--- src/rtl/mult_pkg.sv ---
// Shared types and sizing for the shift-add signed multiplier control slice.
package mult_pkg;
    localparam int MULT_WIDTH = 8;
    localparam int CNT_W      = $clog2(MULT_WIDTH);

    typedef enum logic [2:0] {
        IDLE  = 3'd0,
        CLEAR = 3'd1,
        ADD   = 3'd2,
        SHIFT = 3'd3,
        HOLD  = 3'd4
    } mult_state_t;
endpackage

--- src/rtl/rise_detect.sv ---
// Rising-edge detector for a debounced level input; the registered copy is cleared by reset.
module rise_detect (
    input  logic Clk,
    input  logic Reset_n,
    input  logic d,
    output logic rise
);
    logic d_q;

    always_ff @(posedge Clk or negedge Reset_n) begin
        if (!Reset_n) d_q <= 1'b0;
        else          d_q <= d;
    end

    assign rise = d & ~d_q;
endmodule

--- src/rtl/multiplier_control.sv ---
// Control FSM for the 8-bit shift-add signed multiplier: load/clear, XA clear,
// WIDTH add-or-subtract/shift iterations, then a one-cycle Done in HOLD.
module multiplier_control
    import mult_pkg::*;
#(
    parameter int WIDTH = MULT_WIDTH
) (
    input  logic Clk,
    input  logic Reset_n,
    input  logic Reset_Load_Clear,
    input  logic Run,
    input  logic M,
    output logic Clr_Ld,
    output logic ClearXA,
    output logic Add,
    output logic Sub,
    output logic Shift,
    output logic Busy,
    output logic Done
);
    localparam int              CW   = $clog2(WIDTH);
    localparam logic [CW-1:0]   LAST = CW'(WIDTH - 1);

    mult_state_t   state, state_nxt;
    logic [CW-1:0] cnt, cnt_nxt;
    logic          run_rise;

    // Run is registered every cycle, so an edge seen outside IDLE is consumed.
    rise_detect u_run_rise (
        .Clk     (Clk),
        .Reset_n (Reset_n),
        .d       (Run),
        .rise    (run_rise)
    );

    always_ff @(posedge Clk or negedge Reset_n) begin
        if (!Reset_n) begin
            state <= IDLE;
            cnt   <= '0;
        end else begin
            state <= state_nxt;
            cnt   <= cnt_nxt;
        end
    end

    always_comb begin
        state_nxt = state;
        cnt_nxt   = cnt;
        Clr_Ld    = 1'b0;
        ClearXA   = 1'b0;
        Add       = 1'b0;
        Sub       = 1'b0;
        Shift     = 1'b0;
        Busy      = 1'b0;
        Done      = 1'b0;

        case (state)
            IDLE: begin
                Clr_Ld = Reset_Load_Clear;
                if (run_rise && !Reset_Load_Clear) state_nxt = CLEAR;
            end
            CLEAR: begin
                ClearXA   = 1'b1;
                Busy      = 1'b1;
                cnt_nxt   = '0;
                state_nxt = ADD;
            end
            ADD: begin
                // The final multiplier bit carries negative weight in two's complement.
                Busy      = 1'b1;
                Add       = M & (cnt != LAST);
                Sub       = M & (cnt == LAST);
                state_nxt = SHIFT;
            end
            SHIFT: begin
                Shift = 1'b1;
                Busy  = 1'b1;
                if (cnt == LAST) begin
                    state_nxt = HOLD;
                end else begin
                    cnt_nxt   = cnt + 1'b1;
                    state_nxt = ADD;
                end
            end
            HOLD: begin
                // cnt arrives at LAST and is zeroed after one cycle, limiting Done to one pulse.
                Done    = (cnt == LAST);
                cnt_nxt = '0;
                if (!Run) state_nxt = IDLE;
            end
            default: state_nxt = IDLE;
        endcase

        if (!Reset_n) begin
            Clr_Ld  = 1'b0;
            ClearXA = 1'b0;
            Add     = 1'b0;
            Sub     = 1'b0;
            Shift   = 1'b0;
            Busy    = 1'b0;
            Done    = 1'b0;
        end
    end
endmodule

--- config.mk ---
export PLATFORM = asap7
export DESIGN_NAME = multiplier_control
export DESIGN_NICKNAME = d
export VERILOG_FILES = /design/src/rtl/mult_pkg.sv /design/src/rtl/rise_detect.sv /design/src/rtl/multiplier_control.sv
export SDC_FILE = /design/constraint.sdc
export NUM_CORES = 1
export LEC_CHECK = 0
export ABC_AREA = 1
export BUFFER_PORTS_ARGS = -buffer_cell BUFx2_ASAP7_75t_R
export CORE_AREA = 2 2 6.1 6.3
export CORNER = TC
export CTS_BUF_LIST = BUFx16f_ASAP7_75t_R
export CTS_CLUSTER_SIZE = 30
export DETAILED_ROUTE_END_ITERATION = 12
export DIE_AREA = 0 0 8.1 8.3
export GPL_ROUTABILITY_DRIVEN = 0
export PLACE_DENSITY = 0.67
export SYNTH_ARGS = -nofsm -noshare
export SYNTH_HDL_FRONTEND = slang
export SYNTH_SLANG_ARGS = --single-unit
--- constraint.sdc ---
# times in ps, capacitances in fF
create_clock -name Clk -period 270 [get_ports Clk]
set_input_delay 40.5 -clock Clk [delete_from_list [all_inputs] [get_ports Clk]]
set_output_delay 40.5 -clock Clk [all_outputs]
set_load 2 [all_outputs]
--- asap7_excerpts/config.mk ---
# Excerpt of asap7/config.mk
# The design's config.mk overrides what is set with ?=.
export DONT_USE_CELLS          = *x1p*_ASAP7* *xp*_ASAP7*
export DONT_USE_CELLS          += SDF* ICG*
export IO_PLACER_H             ?= M4
export IO_PLACER_V             ?= M5
export PLACE_DENSITY ?= 0.60
export MIN_ROUTING_LAYER       ?= M2
export MIN_CLK_ROUTING_LAYER   ?= M4
export MAX_ROUTING_LAYER       ?= M7
--- asap7_excerpts/tech.lef ---
# Excerpt of asap7/lef/asap7_tech_1x_201209.lef
LAYER M1
  TYPE ROUTING ;
  DIRECTION VERTICAL ;
  PITCH 0.036 ;
  WIDTH 0.018 ;
END M1
LAYER M2
  TYPE ROUTING ;
  DIRECTION HORIZONTAL ;
  WIDTH 0.018 ;
  PITCH 0.045 0.036 ;
END M2
LAYER M3
  TYPE ROUTING ;
  DIRECTION VERTICAL ;
  PITCH 0.036 ;
  WIDTH 0.018 ;
END M3
LAYER M4
  TYPE ROUTING ;
  DIRECTION HORIZONTAL ;
  PITCH 0.048 ;
  WIDTH 0.024 ;
END M4
LAYER M5
  TYPE ROUTING ;
  DIRECTION VERTICAL ;
  PITCH 0.048 ;
  WIDTH 0.024 ;
END M5
LAYER M6
  TYPE ROUTING ;
  DIRECTION HORIZONTAL ;
  PITCH 0.064 ;
  WIDTH 0.032 ;
END M6
LAYER M7
  TYPE ROUTING ;
  DIRECTION VERTICAL ;
  PITCH 0.064 ;
  WIDTH 0.032 ;
  TYPE ROUTING ;
  DIRECTION VERTICAL ;
END M7
# Excerpt of asap7/lef/asap7sc7p5t_28_R_1x_220121a.lef
SITE asap7sc7p5t
  CLASS CORE ;
  SIZE 0.054 BY 0.270 ;
END asap7sc7p5t
--- asap7_excerpts/setRC.tcl ---
# Excerpt of asap7/setRC.tcl
# Resistance in kohm and capacitance in fF, per um of wire. Final timing uses extracted values instead.
set_layer_rc -layer M2 -resistance 4.62311E-02 -capacitance 1.84542E-01
set_layer_rc -layer M3 -resistance 3.63251E-02 -capacitance 1.53955E-01
set_layer_rc -layer M4 -resistance 2.03083E-02 -capacitance 1.89434E-01
set_layer_rc -layer M5 -resistance 1.93005E-02 -capacitance 1.71593E-01
set_layer_rc -layer M6 -resistance 1.18619E-02 -capacitance 1.76146E-01
set_layer_rc -layer M7 -resistance 1.25311E-02 -capacitance 1.47030E-01
set_wire_rc -signal -resistance 3.23151E-02 -capacitance 1.73323E-01
set_wire_rc -clock -resistance 5.13971E-02 -capacitance 1.44549E-01
--- asap7_excerpts/cells.lib ---
/* Parts of the Liberty data used for synthesis and timing (excerpt, values as in the source).
   Cells: for some kinds of gate, the type with the most instances after synthesis (run 1). Some
   cells of the worst setup path after layout (run 1) are included. Some of that path's arcs have
   their delay table, with only the index points near the path's slews and loads. Further tables are
   examples, with their first few index points only. All files have the units and conditions of the
   first. Everything else is left out. */
/* asap7/lib/NLDM/asap7sc7p5t_INVBUF_RVT_TT_nldm_220122.lib.gz */
library (asap7sc7p5t_INVBUF_RVT_TT_nldm_211120) {
  delay_model : table_lookup;
  capacitive_load_unit (1,ff);
  leakage_power_unit : "1pW";
  time_unit : "1ps";
  voltage_unit : "1V";
  nom_temperature : 25;
  nom_voltage : 0.7;
  operating_conditions (PVT_0P7V_25C) {
    process : 1;
    temperature : 25;
    voltage : 0.7;
  }
  lu_table_template (delay_template_7x7_x1) {
    variable_1 : input_net_transition;
    variable_2 : total_output_net_capacitance;
  }
  cell (BUFx2_ASAP7_75t_R) {
    area : 0.0729;
    pin (Y) {
      direction : output;
      function : "A";
      max_capacitance : 92.16;
      timing () {
        related_pin : "A";
        timing_sense : positive_unate;
        timing_type : combinational;
        cell_rise (delay_template_7x7_x1) {
          index_1 ("10, 20");
          index_2 ("1.44, 2.88");
          values ( \
            "18.9382, 22.2233", \
            "22.2077, 25.515" \
          );
        }
      }
    }
    pin (A) {
      direction : input;
      capacitance : 0.534279;
    }
  }
  cell (INVx1_ASAP7_75t_R) {
    area : 0.04374;
    leakage_power () {
      value : 51.1588;
    }
    pin (Y) {
      direction : output;
      function : "!A";
      max_capacitance : 46.08;
    }
    pin (A) {
      direction : input;
      capacitance : 0.619928;
    }
  }
  cell (INVx2_ASAP7_75t_R) {
    area : 0.05832;
    pin (Y) {
      direction : output;
      function : "!A";
      max_capacitance : 92.16;
      timing () {
        related_pin : "A";
        timing_sense : negative_unate;
        timing_type : combinational;
        cell_rise (delay_template_7x7_x1) {
          index_1 ("5, 10, 20");
          index_2 ("1.44, 2.88, 5.76");
          values ( \
            "6.49347, 9.41474, 15.2047", \
            "8.27935, 11.1874, 16.9408", \
            "11.0707, 14.8192, 20.7805" \
          );
        }
      }
    }
    pin (A) {
      direction : input;
      capacitance : 1.19281;
    }
  }
}
/* asap7/lib/NLDM/asap7sc7p5t_OA_RVT_TT_nldm_211120.lib.gz */
library (asap7sc7p5t_OA_RVT_TT_nldm_211120) {
  cell (OAI21x1_ASAP7_75t_R) {
    area : 0.11664;
    leakage_power () {
      value : 140.085;
    }
    pin (Y) {
      direction : output;
      function : "(!A1 * !A2) + (!B)";
      max_capacitance : 46.08;
    }
    pin (A1) {
      direction : input;
      capacitance : 1.1124;
    }
    pin (A2) {
      direction : input;
      capacitance : 0.952497;
    }
    pin (B) {
      direction : input;
      capacitance : 1.25069;
    }
  }
}
/* asap7/lib/NLDM/asap7sc7p5t_SEQ_RVT_TT_nldm_220123.lib */
library (asap7sc7p5t_SEQ_RVT_TT_nldm_220123) {
  power_lut_template (passive_power_template_7x1) {
    variable_1 : input_transition_time;
  }
  cell (DFFASRHQNx1_ASAP7_75t_R) {
    area : 0.37908;
    leakage_power () {
      value : 288.555;
    }
    pin (QN) {
      direction : output;
      function : "IQN";
      max_capacitance : 46.08;
    }
    pin (CLK) {
      direction : input;
      capacitance : 0.462899;
      internal_power () {
        when : "(!D * !RESETN * !SETN * !QN)";
        rise_power (passive_power_template_7x1) {
          index_1 ("5, 10, 20");
          values ( \
            "0.267014, 0.264108, 0.259228" \
          );
        }
      }
    }
    pin (D) {
      direction : input;
      capacitance : 0.561679;
    }
    pin (RESETN) {
      direction : input;
      capacitance : 0.73979;
    }
    pin (SETN) {
      direction : input;
      capacitance : 1.07945;
    }
    ff (IQN,IQNN) {
      clear : "!SETN";
      clocked_on : "CLK";
      next_state : "!D";
      preset : "!RESETN";
    }
  }
}
/* asap7/lib/NLDM/asap7sc7p5t_SIMPLE_RVT_TT_nldm_211120.lib.gz */
library (asap7sc7p5t_SIMPLE_RVT_TT_nldm_211120) {
  lu_table_template (delay_template_7x7_x1) {
    variable_1 : input_net_transition;
    variable_2 : total_output_net_capacitance;
  }
  power_lut_template (power_template_7x7_x1) {
    variable_1 : input_transition_time;
    variable_2 : total_output_net_capacitance;
  }
  cell (AND4x1_ASAP7_75t_R) {
    area : 0.10206;
    pin (Y) {
      direction : output;
      function : "(A * B * C * D)";
      max_capacitance : 46.08;
      timing () {
        related_pin : "A";
        timing_sense : positive_unate;
        timing_type : combinational;
        cell_rise (delay_template_7x7_x1) {
          index_1 ("10, 20, 40");
          index_2 ("0.72, 1.44");
          values ( \
            "27.5484, 31.7214", \
            "30.1695, 34.3027", \
            "35.3455, 39.5415" \
          );
        }
      }
    }
    pin (A) {
      direction : input;
      capacitance : 0.59462;
    }
    pin (B) {
      direction : input;
      capacitance : 0.552521;
    }
    pin (C) {
      direction : input;
      capacitance : 0.549304;
    }
    pin (D) {
      direction : input;
      capacitance : 0.567779;
    }
  }
  cell (NAND2x2_ASAP7_75t_R) {
    area : 0.1458;
    leakage_power () {
      value : 182.471;
    }
    pin (Y) {
      direction : output;
      function : "(!A) + (!B)";
      max_capacitance : 92.16;
      timing () {
        related_pin : "B";
        timing_sense : negative_unate;
        timing_type : combinational;
        cell_fall (delay_template_7x7_x1) {
          index_1 ("20, 40");
          index_2 ("2.88, 5.76, 11.52");
          values ( \
            "13.2746, 17.8812, 26.0806", \
            "17.0663, 23.338, 32.9277" \
          );
        }
      }
      internal_power () {
        related_pin : "B";
        rise_power (power_template_7x7_x1) {
          index_1 ("5, 10");
          index_2 ("1.44, 2.88");
          values ( \
            "0.393335, 0.408426", \
            "0.377682, 0.391672" \
          );
        }
      }
    }
    pin (A) {
      direction : input;
      capacitance : 1.92205;
    }
    pin (B) {
      direction : input;
      capacitance : 2.03952;
    }
  }
  cell (NOR2x1_ASAP7_75t_R) {
    area : 0.08748;
    leakage_power () {
      value : 82.0628;
    }
    pin (Y) {
      direction : output;
      function : "(!A * !B)";
      max_capacitance : 46.08;
      timing () {
        related_pin : "A";
        timing_sense : negative_unate;
        timing_type : combinational;
        cell_rise (delay_template_7x7_x1) {
          index_1 ("40, 80");
          index_2 ("2.88, 5.76");
          values ( \
            "27.3509, 39.1046", \
            "34.468, 48.3573" \
          );
        }
      }
    }
    pin (A) {
      direction : input;
      capacitance : 1.00136;
    }
    pin (B) {
      direction : input;
      capacitance : 1.01718;
    }
  }
}
* Word level (Yosys, flattened, before mapping)
Index checks and enable logic that the tools add are counted.
** Cells by class
- Add/subtract/negate cells :: 1
- Multiply operators :: 0
- Divide/modulo/power cells :: 0
- Magnitude comparators :: 0
- Equal/unequal tests :: 9
- Shift operators :: 0
- Multiplexer cells :: 20
- Bitwise gates (word level) :: 4
- Reductions and logical operators :: 8
** Operators by type and width (count)
- case mux 3 bit (5 select lines) :: 1
- 2-to-1 mux 1 bit :: 14
- 2-to-1 mux 3 bit :: 4
- == test 3 x 2 -> 1 bit, second input constant :: 2
- == test 3 bit, second input constant :: 2
- != test 2 bit, second input constant :: 3
- case mux 3 bit (2 select lines) :: 1
- AND reduction 2 bit :: 2
- adder 3 x 1 -> 3 bit, second input constant :: 1
- bitwise AND 1 bit :: 3
- == test 3 x 1 -> 1 bit, second input constant :: 1
- logical NOT 3 bit :: 1
- != test 3 bit, second input constant :: 1
- OR reduction 3 bit :: 1
- nonzero test 2 bit :: 1
- OR reduction 2 bit :: 1
- logical AND 1 bit :: 1
- logical NOT 1 bit :: 1
- NOT 1 bit :: 1
** Storage, ports and cells
- Register bits after elaboration :: 7
- Latch bits :: 0
- Memory bits (writable) :: 0
- Memory bits (read-only) :: 0
- Output and inout bits :: 7
- Memories :: 0

* Logic depth before layout (Yosys ltp)
Gate-level depths: netlist (run 1).
- Depth in word-level cells :: 5
- Depth in mapped cells :: 6
- Mapped depth without buffers :: 5

* By module
A second synthesis (run 1) with hierarchy kept.
** Unflattened totals
- Cells, all modules :: 55
- Area total of the unflattened synthesis :: 7.436 µm²
** Modules (own cells, without submodules)
- multiplier_control :: instances 1, cells each 52, area each 6.867 µm², sequential area each 2.274 µm²
- rise_detect :: instances 1, cells each 3, area each 0.569 µm², sequential area each 0.379 µm²

* Worst setup path before layout (run 1)
No wires, ideal clock.
- Path type :: register to output
- Start point :: reg cnt[0]
- End point :: out Done
- Arrival time :: 164.1 ps
- Slack :: 65.4 ps
- Cell stages (with the launch flop) :: 5
- Buffers on the path :: 0
- Path through :: DFFASRHQNx1 NOR2x1 NAND2x2 INVx2 AND4x1
** On the way
- Longest elaborated chain between the ends :: 3
** RTL lines
- start: declaration :: line multiplier_control.sv:25 : logic [CW-1:0] cnt, cnt_nxt;
- start signal: assignment :: line multiplier_control.sv:42 : cnt <= cnt_nxt;
- == test 3 bit :: line multiplier_control.sv:87 : Done = (cnt == LAST);
- 2-to-1 mux 1 bit :: line multiplier_control.sv:57 : case (state)
- 2-to-1 mux 1 bit :: line multiplier_control.sv:94 : if (!Reset_n) begin
- end: declaration :: line multiplier_control.sv:19 : output logic Done
No other way between the ends.

* Final worst setup path (run 1)
Same ends and word-level chain as after synthesis.

* The excerpt's cells in the synthesized netlist (run 1)
** Cells by type
- DFFASRHQNx1 :: count 7, area of all instances 2.654 µm²
- INVx1 :: count 7, area of all instances 0.306 µm²
- NOR2x1 :: count 6, area of all instances 0.525 µm²
- NAND2x2 :: count 5, area of all instances 0.729 µm²
- OAI21x1 :: count 4, area of all instances 0.467 µm²
- AND4x1 :: count 4, area of all instances 0.408 µm²
- INVx2 :: count 3, area of all instances 0.175 µm²
- other types (12) :: count 18, area of all instances 1.866 µm²
- all cells :: count 54, area of all instances 7.130 µm²

* Worst setup path after layout (run 1), arc by arc
Loads are pin plus wire capacitance. Wire resistance can move a delay away from a plain table lookup.
** Launch
- Path type :: register to output
- Launch clock arrival :: 34.1 ps
** Arcs
- DFFASRHQNx1 :: arc CLK -> QN, transitions rise -> fall, wire delay to the input 0.0 ps, input slew 7.0 ps, fanout 4, load capacitance 3.43 fF, arc delay 70.4 ps
- NOR2x1 :: arc A -> Y, transitions fall -> rise, wire delay to the input 0.3 ps, input slew 42.5 ps, fanout 3, load capacitance 3.47 fF, arc delay 30.0 ps
- NAND2x2 :: arc B -> Y, transitions rise -> fall, wire delay to the input 0.4 ps, input slew 39.2 ps, fanout 3, load capacitance 2.96 fF, arc delay 17.0 ps
- INVx2 :: arc A -> Y, transitions fall -> rise, wire delay to the input 0.2 ps, input slew 19.9 ps, fanout 4, load capacitance 3.17 fF, arc delay 15.3 ps
- AND4x1 :: arc A -> Y, transitions rise -> rise, wire delay to the input 0.3 ps, input slew 18.5 ps, fanout 1, load capacitance 0.66 fF, arc delay 29.4 ps
- BUFx2 :: arc A -> Y, transitions rise -> rise, wire delay to the input 0.1 ps, input slew 14.4 ps, fanout 1, load capacitance 2.50 fF, arc delay 22.6 ps
** At the end point
- Arrival time :: 220.5 ps
- Required time :: 229.5 ps
- Slack :: 9.0 ps

==> results of run 1 <==
-- per-layer routing --
layer	vias to the layer above	share of wire, %	track usage (%)
M5	0	7.4	1.93
M6	0	0	0
M2	258	38	5.26
M3	27	45	4.74
M7	-	0	0
M1	205	-	-
M4	10	8.8	1.62
-- state kept, by name, indices dropped and copies added (netlist names) --
signal	flops
cnt	3
state	3
u_run_rise.d_q	1
-- power by group --
group,internal (µW),leakage [µW],switching (µW),total [µW]
combinational,41.7,0.00476,62.6,104
sequential,44.5,0.00125,16.1,60.6
clock,77.1,0.00156,17.7,94.8
-- kinds of logic after synthesis --
logic type | Yosys count
compound gates | 9
simple gates | 26
flops | 7
other cells | 1
buf+inv | 11
-- worst max-delay path by stage --
stage / to / cells past startpoint / start
after floorplan: Done / 4 / cnt[0]$_DFFE_PN0P_
after global placement: Done / 5 / cnt[0]$_DFFE_PN0P_
after CTS: Done / 5 / cnt[0]$_DFFE_PN0P_
final: Done / 5 / cnt[0]$_DFFE_PN0P_
after global routing: Sub / 5 / cnt[0]$_DFFE_PN0P_
after detailed placement: Done / 5 / cnt[0]$_DFFE_PN0P_
-- cells in the final DEF (no fill, tap or decap), types with 2 or more instances in the layout --
cell and count:
INVx2 3, INVx1 8, AND2x2 4, AND4x1 4, BUFx2 11, AOI21x1 2, OAI21x1 4, DFFASRHQNx1 7
NAND2x1 2, NAND2x2 5, NOR2x1 6, BUFx16f 3, OR3x1 2, TIEHIx1 7
-- area by class of cell --
type | count | area [µm²]
fill | 86 | 6.17
multi-input combinational | 35 | 3.81
tap | 30 | 0.875
clock buffer | 3 | 0.962
sequential | 7 | 2.65
clock inverter | 1 | 0.0437
timing repair buffer | 12 | 0.889
tie | 7 | 0.306
inverter | 10 | 0.481
-- through the flow --
stage	util, %	setup WS [ps]	instances	hold slack (ps)
after floorplan	-	65.4	60	19.3
after global placement	55.1	45.4	100	42.6
after detailed placement	55.1	43.2	100	42.6
after CTS	61.4	4.37	104	7.07
after global routing	61.9	2.16	105	7.51
final	61.9	9.00	105	6.90
-- what timing repair did --
action                     CTS  global route
resized for setup            0             0
setup buffers                0             1
setup endpoints to repair    0             2
==> results.py, run 1 <==
metrics = {
    "status": {
        "outcome": "complete, no violations",
    },
    "setup_path": {
        "slowest_delay_ps": 70,
        "worst_ep_arrival_time_ps": 221,
        "path_buf_inv": 2,
        "ff2ff_setup_slack_ps": 61,
        "critPathCaptureType": "output pin",
        "worstPathCellList": "NOR2x1, NAND2x2, INVx2, AND4x1, BUFx2",
        "worstPathMaxFanout": 4,
        "path_class": "register to output pin",
        "r2r_end": "cnt[1]$_DFFE_PN0P_",
        "worst-r2r-cell-count": 5,
        "crit_required_ps": 230,
        "slowest_stage": "DFFASRHQNx1",
        "timing.rr.start": "state[2]$_DFFE_PN0P_",
        "crit_family": "simple AND/OR/NAND/NOR gates",
        "start_kind": "register",
    },
    "place": {
        "io_buffers": 11,
        "place_area_um2": 8.92,
        "dp_hpwl_um": 110,
    },
    "pwr": {
        "power_density_mw_per_mm2": 25900,
        "vdd_ir_drop_max_uv": 5880,
        "leakagePower_uw": 0.00757,
        "fin_total_pwr_uw": 260,
    },
    "synthesis": {
        "synth_comb_area_leader": "simple AND/OR/NAND/NOR gates",
        "synth_compound_area_share_pct": 14.9,
        "ys_seq_area_share_pct": 37.2,
        "synthesis.instances": 54,
        "synth_cell_types": 19,
        "yosysTopAreaCellShare_pct": 37.2,
        "synth_area_um2": 7.13,
        "synth_top_cell_by_area": "DFFASRHQNx1",
        "synthFlopType": "DFFASRHQNx1",
        "synth_fa_ha_area_share_pct": 0,
        "yosys_register_bits": 7,
        "synthArstFlopShare_pct": 100,
        "syn_avg_cell_area_um2": 0.132,
        "synthTopCellsByArea": "DFFASRHQNx1 37%, NAND2x2 10%, NOR2x1 7.4%",
        "synthSimpleGateAreaFrac_pct": 38.4,
        "ys_top_cells_by_count": "7 x DFFASRHQNx1, 7 x INVx1, 6 x NOR2x1",
        "synth-xor-area-share_pct": 0,
        "synth_warnings": 1,
    },
    "global_routing": {
        "gr-total-overflow": 0,
        "grt_max_degree": 12,
        "grt_pass1_vias": 494,
        "grt_pass1_wl_um": 222,
        "grt_usage_pct": 2.73,
    },
    "worst_hold_path": {
        "hold_path_class": "primary input to async pin",
    },
    "drt": {
        "wirelength_um": 136,
        "wirelength_m2_um": 52,
        "firstDrtPassIters": 2,
        "route.vias.total": 500,
        "post-route-drc-count": 0,
        "wl_m4_um": 12,
        "wl_per_cell_um": 1.30,
        "ant_nets": 0,
        "drt-initial-drc-count": 6,
        "via_per_inst": 4.76,
        "wl_m3_um": 61,
    },
    "timing": {
        "tns_ps": 0,
        "finalSetupViolCount": 0,
        "finalCriticalPeriod_ps": 261,
        "period_share_pct": 96.7,
        "worstMarginPinSlew_ps": 79.7,
        "finalHoldViolations": 0,
        "finClkSkew_ps": 0.844,
        "drv_slew": 0,
        "rsz0062_at_grt": "false",
        "slew_headroom_pct": 75.1,
        "fmax_mhz": 3830,
    },
    "layout": {
        "layout.nets": 81,
        "design_area_um2": 10.0,
        "drive_above_1_share_pct": 40.0,
        "areaGrowthSynthToFinish_pct": 40.5,
        "antenna_cells": 0,
    },
    "clocking": {
        "clockBufferDepth": 2,
        "clk_pin_slew_ps": 7,
        "clk_latency_ps": 34,
        "cts_tree": "done",
        "cts_root_buffer": "BUFx16f",
        "h-tree-depth": 1,
        "numCtsBuffers": 3,
        "cts.sinks": 7,
        "cts_hold_buf": 0,
    },
    "floorplanning": {
        "die_area_um2": 67.2,
        "placeableCoreArea_um2": 16.2,
        "chipHeight_um": 8.30,
        "num_io_pins": 12,
        "fp-row-count": 15,
        "chipWidth_um": 8.10,
        "start_util_pct": 44.1,
    },
    "job": {
        "drv_cap": 0,
    },
}
Note: power is estimated with default switching activity, not from simulation.
==> run 2: changes to the inputs <==
clock period = 300 ps   (was 270 ps; I/O delays follow)
==> run 2 against run 1 <==
Against the previous run: via count decreased by 2.0%; clock skew shrank 0.091 ps; sequential share of layout area up 0.23 points; final area shrank 0.87%; critical endpoint unchanged; worst hold slack gained 4.4 ps; die area is the same; critical path depth unchanged; combinational power fell by 12%; non-clock buffer count decreased by 1; first-iteration DRC count up 83%; highest routed layer unchanged; clock power is 9.5% lower; critical path type unchanged.
==> results.py, run 2 (synthesized netlist as in run 1, its figures left out) <==
metrics = {
    "timing": {
        "rsz0062_at_grt": "false",
        "tns_ps": 0,
        "period_share_pct": 89.4,
        "finClkSkew_ps": 0.753,
        "whs_ps": 11.3,
        "finalCriticalPeriod_ps": 268,
        "worstMarginPinSlew_ps": 78.0,
        "finalHoldViolations": 0,
        "drv_slew": 0,
        "finalSetupViolCount": 0,
        "slew_headroom_pct": 75.6,
        "fmax_mhz": 3730,
    },
    "place": {
        "io_buffers": 11,
        "dp_hpwl_um": 112,
        "place_area_um2": 8.92,
    },
    "setup_path": {
        "slowest_stage": "DFFASRHQNx1",
        "worstPathCellList": "NOR2x1, NAND2x2, INVx2, AND4x1, BUFx2",
        "crit_required_ps": 255,
        "critPathCaptureType": "output pin",
        "crit_family": "simple AND/OR/NAND/NOR gates",
        "slowest_delay_ps": 70,
        "path_class": "register to output pin",
        "start_kind": "register",
        "path_buf_inv": 2,
        "worst_ep_arrival_time_ps": 223,
        "worstPathMaxFanout": 4,
    },
    "layout": {
        "layout_commonest_cell": "BUFx2",
        "layout.nets": 80,
        "areaGrowthSynthToFinish_pct": 39.3,
        "antenna_cells": 0,
        "design_area_um2": 9.93,
        "most-common-layout-cells": "11 x BUFx2, 8 x INVx1, 7 x DFFASRHQNx1, 7 x TIEHIx1, 6 x NOR2x1",
        "drive_above_1_share_pct": 39.2,
        "regArea_um2": 2.65,
        "multiInputGateArea_um2": 3.81,
        "fillers": 85,
        "final_core_util_pct": 61.4,
        "largestRegisters": "cnt x3, state x3, u_run_rise.d_q x1",
    },
    "drt": {
        "route.vias.total": 490,
        "ant_nets": 0,
        "post-route-drc-count": 0,
        "wl_per_cell_um": 1.26,
        "firstDrtPassIters": 2,
        "wirelength_um": 131,
        "drt-initial-drc-count": 11,
        "via_per_inst": 4.71,
    },
    "worst_hold_path": {
        "hold_path_class": "primary input to async pin",
    },
    "pwr": {
        "clkPwrFrac_pct": 37.1,
        "p_sw_uw": 85.7,
        "leakagePower_uw": 0.00742,
        "p_comb_share_pct": 39.4,
        "power_density_mw_per_mm2": 23300,
        "switching_share_pct": 37.1,
        "seq_power_share_pct": 23.4,
        "vdd_ir_drop_max_uv": 5780,
        "p_int_uw": 145,
    },
    "clocking": {
        "cts_resized": 0,
        "cts_root_buffer": "BUFx16f",
        "cts.sinks": 7,
        "cts_hold_buf": 0,
        "cts_tree": "done",
        "clockBufferDepth": 2,
        "postCtsSetupBuffers": 0,
        "h-tree-depth": 1,
        "clk_pin_slew_ps": 7,
        "numCtsBuffers": 3,
        "clk_latency_ps": 34,
    },
    "floorplanning": {
        "start_util_pct": 44.1,
        "chipHeight_um": 8.30,
        "num_io_pins": 12,
        "chipWidth_um": 8.10,
        "fp-row-count": 15,
        "die_area_um2": 67.2,
        "placeableCoreArea_um2": 16.2,
    },
    "global_routing": {
        "grt_pass1_vias": 473,
        "grt_pass1_wl_um": 218,
        "grt_usage_pct": 2.81,
        "gr-total-overflow": 0,
        "grt_max_degree": 12,
    },
    "job": {
        "drv_cap": 0,
    },
    "status": {
        "outcome": "complete, no violations",
    },
}
[run 2: layout make-up]
cell class	instances	area share, %
multi-input cells	35	38.3
flip-flops and latches	7	26.7
clock buffers	3	9.69
well taps	30	8.81
repair buffers	11	8.08
inverters	10	4.85
tie cells	7	3.08
clock inverters	1	0.441
[run 2: power by group through the flow]
stage / Clock, µW / Sequential, µW / Combinational, µW
2_1_floorplan: 0 / 50.9 / 84.7
3_3_place_gp: 0 / 54.4 / 91.7
3_5_place_dp: 0 / 54.7 / 92.0
4_1_cts: 86.4 / 54.3 / 92.3
5_1_grt: 88.4 / 54.9 / 96.7
6_report: 85.8 / 54.1 / 91.1
[run 2: metal layers]
metal / routed length, µm / global-route usage [%] / share of wire (%) / vias up
M4: 15 / 2.40 / 11 / 11
M6: 0 / 0 / 0 / 0
M3: 56 / 4.41 / 43 / 26
M5: 12 / 1.99 / 9.2 / 0
M2: 48 / 5.31 / 37 / 250
M7: 0 / 0 / 0 / -
M1: - / - / - / 203
[run 2: final timing paths]
kind / from / end / slack, ps / cells after the start
min in group Clk: Run / u_run_rise.d_q$_DFF_PN0_ / 15 / 1
max in group asynchronous: Reset_n / cnt[0]$_DFFE_PN0P_ / 277 / 1
min: Reset_n / state[1]$_DFFE_PN0P_ / 11 / 1
max: cnt[0]$_DFFE_PN0P_ / Done / 32 / 5
max reg2reg: state[2]$_DFFE_PN0P_ / cnt[1]$_DFFE_PN0P_ / 90 / 5
min reg2reg: cnt[1]$_DFFE_PN0P_ / cnt[1]$_DFFE_PN0P_ / 76 / 3
[run 2: worst register-to-register path, stage by stage (launching register included)]
cell	delay, ps
DFFASRHQNx1	75
INVx2	30
NOR2x1	26
AOI21x1	29
OAI21x1	18
NAND2x2	12
[run 2: stage by stage]
step | worst slack (ps) | cells | total power [µW]
after floorplan | 90.9 | 60 | 136
after global placement | 70.9 | 100 | 146
after detailed placement | 68.1 | 100 | 147
after CTS | 30.6 | 104 | 233
after global routing | 22.4 | 104 | 240
final | 31.8 | 104 | 231
==> run 3: changes to the inputs <==
ABC_AREA = not set   (was 1)
PLACE_DENSITY = not set   (was 0.67)
==> run 3 against run 2 <==
Against the previous run: cell count decreased by 8.7%; register-to-register slack about the same; synthesized cell count decreased by 15%; non-clock buffer count unchanged; clock power increased by 0.7%; worst hold slack got worse by 0.36 ps; total power about the same; setup slack improved by 7.6 ps; core utilization decreased by 5.1 points; clock-buffer cell count unchanged; global-route usage decreased by 0.16 points; sequential cell count unchanged.
==> results.py, run 3 <==
metrics = {
    "layout": {
        "design_area_um2": 9.10,
        "final_core_util_pct": 56.2,
        "finalNonFillerCells": 95,
        "most-common-layout-cells": "11 x BUFx2, 7 x INVx1, 7 x DFFASRHQNx1, 7 x TIEHIx1, 5 x AND3x1",
        "layout_commonest_cell": "BUFx2",
        "largestRegisters": "cnt x3, state x3, u_run_rise.d_q x1",
        "antenna_cells": 0,
        "fillers": 85,
        "drive_above_1_share_pct": 35.4,
        "areaGrowthSynthToFinish_pct": 44.1,
        "layout.nets": 71,
    },
    "clocking": {
        "cts.sinks": 7,
        "cts_tree": "done",
        "numCtsBuffers": 3,
        "cts_hold_buf": 0,
        "clockBufferDepth": 2,
        "cts_resized": 0,
        "postCtsSetupBuffers": 0,
        "h-tree-depth": 1,
        "clk_pin_slew_ps": 7,
        "cts_root_buffer": "BUFx16f",
        "clk_latency_ps": 34,
    },
    "drt": {
        "ant_nets": 0,
        "route.vias.total": 472,
        "wl_m4_um": 12,
        "wl_per_cell_um": 1.35,
        "wirelength_um": 128,
        "wl_m3_um": 53,
        "via_per_inst": 4.97,
        "drt-initial-drc-count": 30,
        "post-route-drc-count": 0,
        "wirelength_m2_um": 52,
        "firstDrtPassIters": 2,
    },
    "synthesis": {
        "synthesis.instances": 46,
        "synth-xor-area-share_pct": 2.54,
        "synth_comb_area_leader": "simple AND/OR/NAND/NOR gates",
        "synth_area_um2": 6.31,
        "synthTopCellsByArea": "DFFASRHQNx1 42%, AND5x1 7.4%, AND3x1 6.9%",
        "synthArstFlopShare_pct": 100,
        "ys_top_cells_by_count": "7 x DFFASRHQNx1, 6 x INVx1, 5 x AND3x1",
        "ys_seq_area_share_pct": 42.0,
        "synthFlopType": "DFFASRHQNx1",
        "synth_most_common_cell": "DFFASRHQNx1",
        "yosysTopAreaCellShare_pct": 42.0,
        "synth_top_cell_by_area": "DFFASRHQNx1",
        "synth_warnings": 1,
        "synth_compound_area_share_pct": 13.2,
        "yosys_register_bits": 7,
        "syn_avg_cell_area_um2": 0.137,
        "synthSimpleGateAreaFrac_pct": 33.9,
        "synth_cell_types": 20,
        "synth_fa_ha_area_share_pct": 0,
    },
    "setup_path": {
        "start_kind": "register",
        "setup.worst_path.start": "state[2]$_DFFE_PN0P_",
        "crit_required_ps": 255,
        "worstPathMaxFanout": 8,
        "path_class": "register to output pin",
        "critPathCaptureType": "output pin",
        "worst-r2r-cell-count": 3,
        "timing.rr.start": "state[0]$_DFFE_PN0P_",
        "worst_ep_arrival_time_ps": 216,
    },
    "timing": {
        "period_share_pct": 86.9,
        "finalHoldViolations": 0,
        "worstMarginPinSlew_ps": 94.8,
        "finalCriticalPeriod_ps": 261,
        "drv_slew": 0,
        "tns_ps": 0,
        "slew_headroom_pct": 70.4,
        "finClkSkew_ps": 0.751,
        "rsz0062_at_grt": "false",
        "fmax_mhz": 3840,
        "finalSetupViolCount": 0,
    },
    "global_routing": {
        "grt_usage_pct": 2.65,
        "grt_pass1_vias": 472,
        "grt_max_degree": 13,
        "grt_pass1_wl_um": 215,
        "gr-total-overflow": 0,
    },
    "place": {
        "io_buffers": 11,
        "dp_cells": 91,
        "place_area_um2": 8.09,
        "dp_hpwl_um": 103,
    },
    "pwr": {
        "vdd_ir_drop_max_uv": 5610,
        "power_density_mw_per_mm2": 25400,
        "leakagePower_uw": 0.00651,
    },
    "floorplanning": {
        "num_io_pins": 12,
        "placeableCoreArea_um2": 16.2,
        "die_area_um2": 67.2,
        "fp-row-count": 15,
        "chipWidth_um": 8.10,
        "chipHeight_um": 8.30,
        "start_util_pct": 39.0,
    },
    "worst_hold_path": {
        "hold_path_class": "primary input to async pin",
    },
    "status": {
        "outcome": "complete, no violations",
    },
    "job": {
        "drv_cap": 0,
    },
}
==> run 3: cell types whose count changed after synthesis, sizes merged, moves of 3 or more <==
cell,before,now
NOR2,7,1
INV,10,7
AND3,1,5
OAI21,4,0
AND4,4,0
AND5,0,4
NAND2,7,4
==> run 3: critical path, cell delays in order (launching register included) <==
cell and delay [ps]:
DFFASRHQNx1 82, INVx2 30, AND5x1 45, BUFx2 23
==> run 3: path summary, 6_finish.rpt <==
check                                           endpoint  slack (ps)
worst max-delay path                                Done          39
worst min-delay path                state[0]$_DFFE_PN0P_          11
worst max register to register        cnt[0]$_DFFE_PN0P_          91
worst min register to register        cnt[2]$_DFFE_PN0P_          72
max in group asynchronous             cnt[2]$_DFFE_PN0P_         278
min in group Clk                u_run_rise.d_q$_DFF_PN0_          17
==> run 3: cell families (layout without fill, tap and decap cells) <==
logic type	count (synthesis)	count (layout)
AND/OR/NAND/NOR	22	22
buffers and inverters	9	22
flip-flops	7	7
AO/OA/AOI/OAI	6	6
other	1	7
XOR/XNOR	1	1
==> run 3: power breakdown <==
part	switching [µW]	total [µW]	internal, µW
Sequential	23.6	67.4	43.8
Combinational	36.0	77.5	41.4
Clock	16.9	86.4	69.4
Total	76.5	231	155
==> run 3: cell type report <==
class	instances	area (µm²)	share of cell area (%)
Tie cell	7	0.306	3.37
Multi-Input combinational cell	29	3.13	34.5
Inverter	7	0.321	3.53
Clock inverter	1	0.0437	0.481
Timing Repair Buffer	11	0.802	8.81
Sequential cell	7	2.65	29.2
Tap cell	30	0.875	9.62
Clock buffer	3	0.962	10.6
==> run 3: layer usage <==
metal / global-route usage [%] / share of wire [%]
M4: 1.50 / 9.4
M6: 0 / 0
M3: 4.09 / 41
M5: 2.05 / 7.8
M2: 5.62 / 41
M7: 0 / 0
==> run 3: metrics by stage <==
step / hold slack (ps) / setup slack, ps / power [µW]
after global routing: 11.4 / 31.7 / 239
after global placement: 46.5 / 74.1 / 145
after CTS: 11.0 / 38.6 / 232
after detailed placement: 46.5 / 76.4 / 146
final: 11.0 / 39.4 / 231
after floorplan: 23.8 / 100 / 135
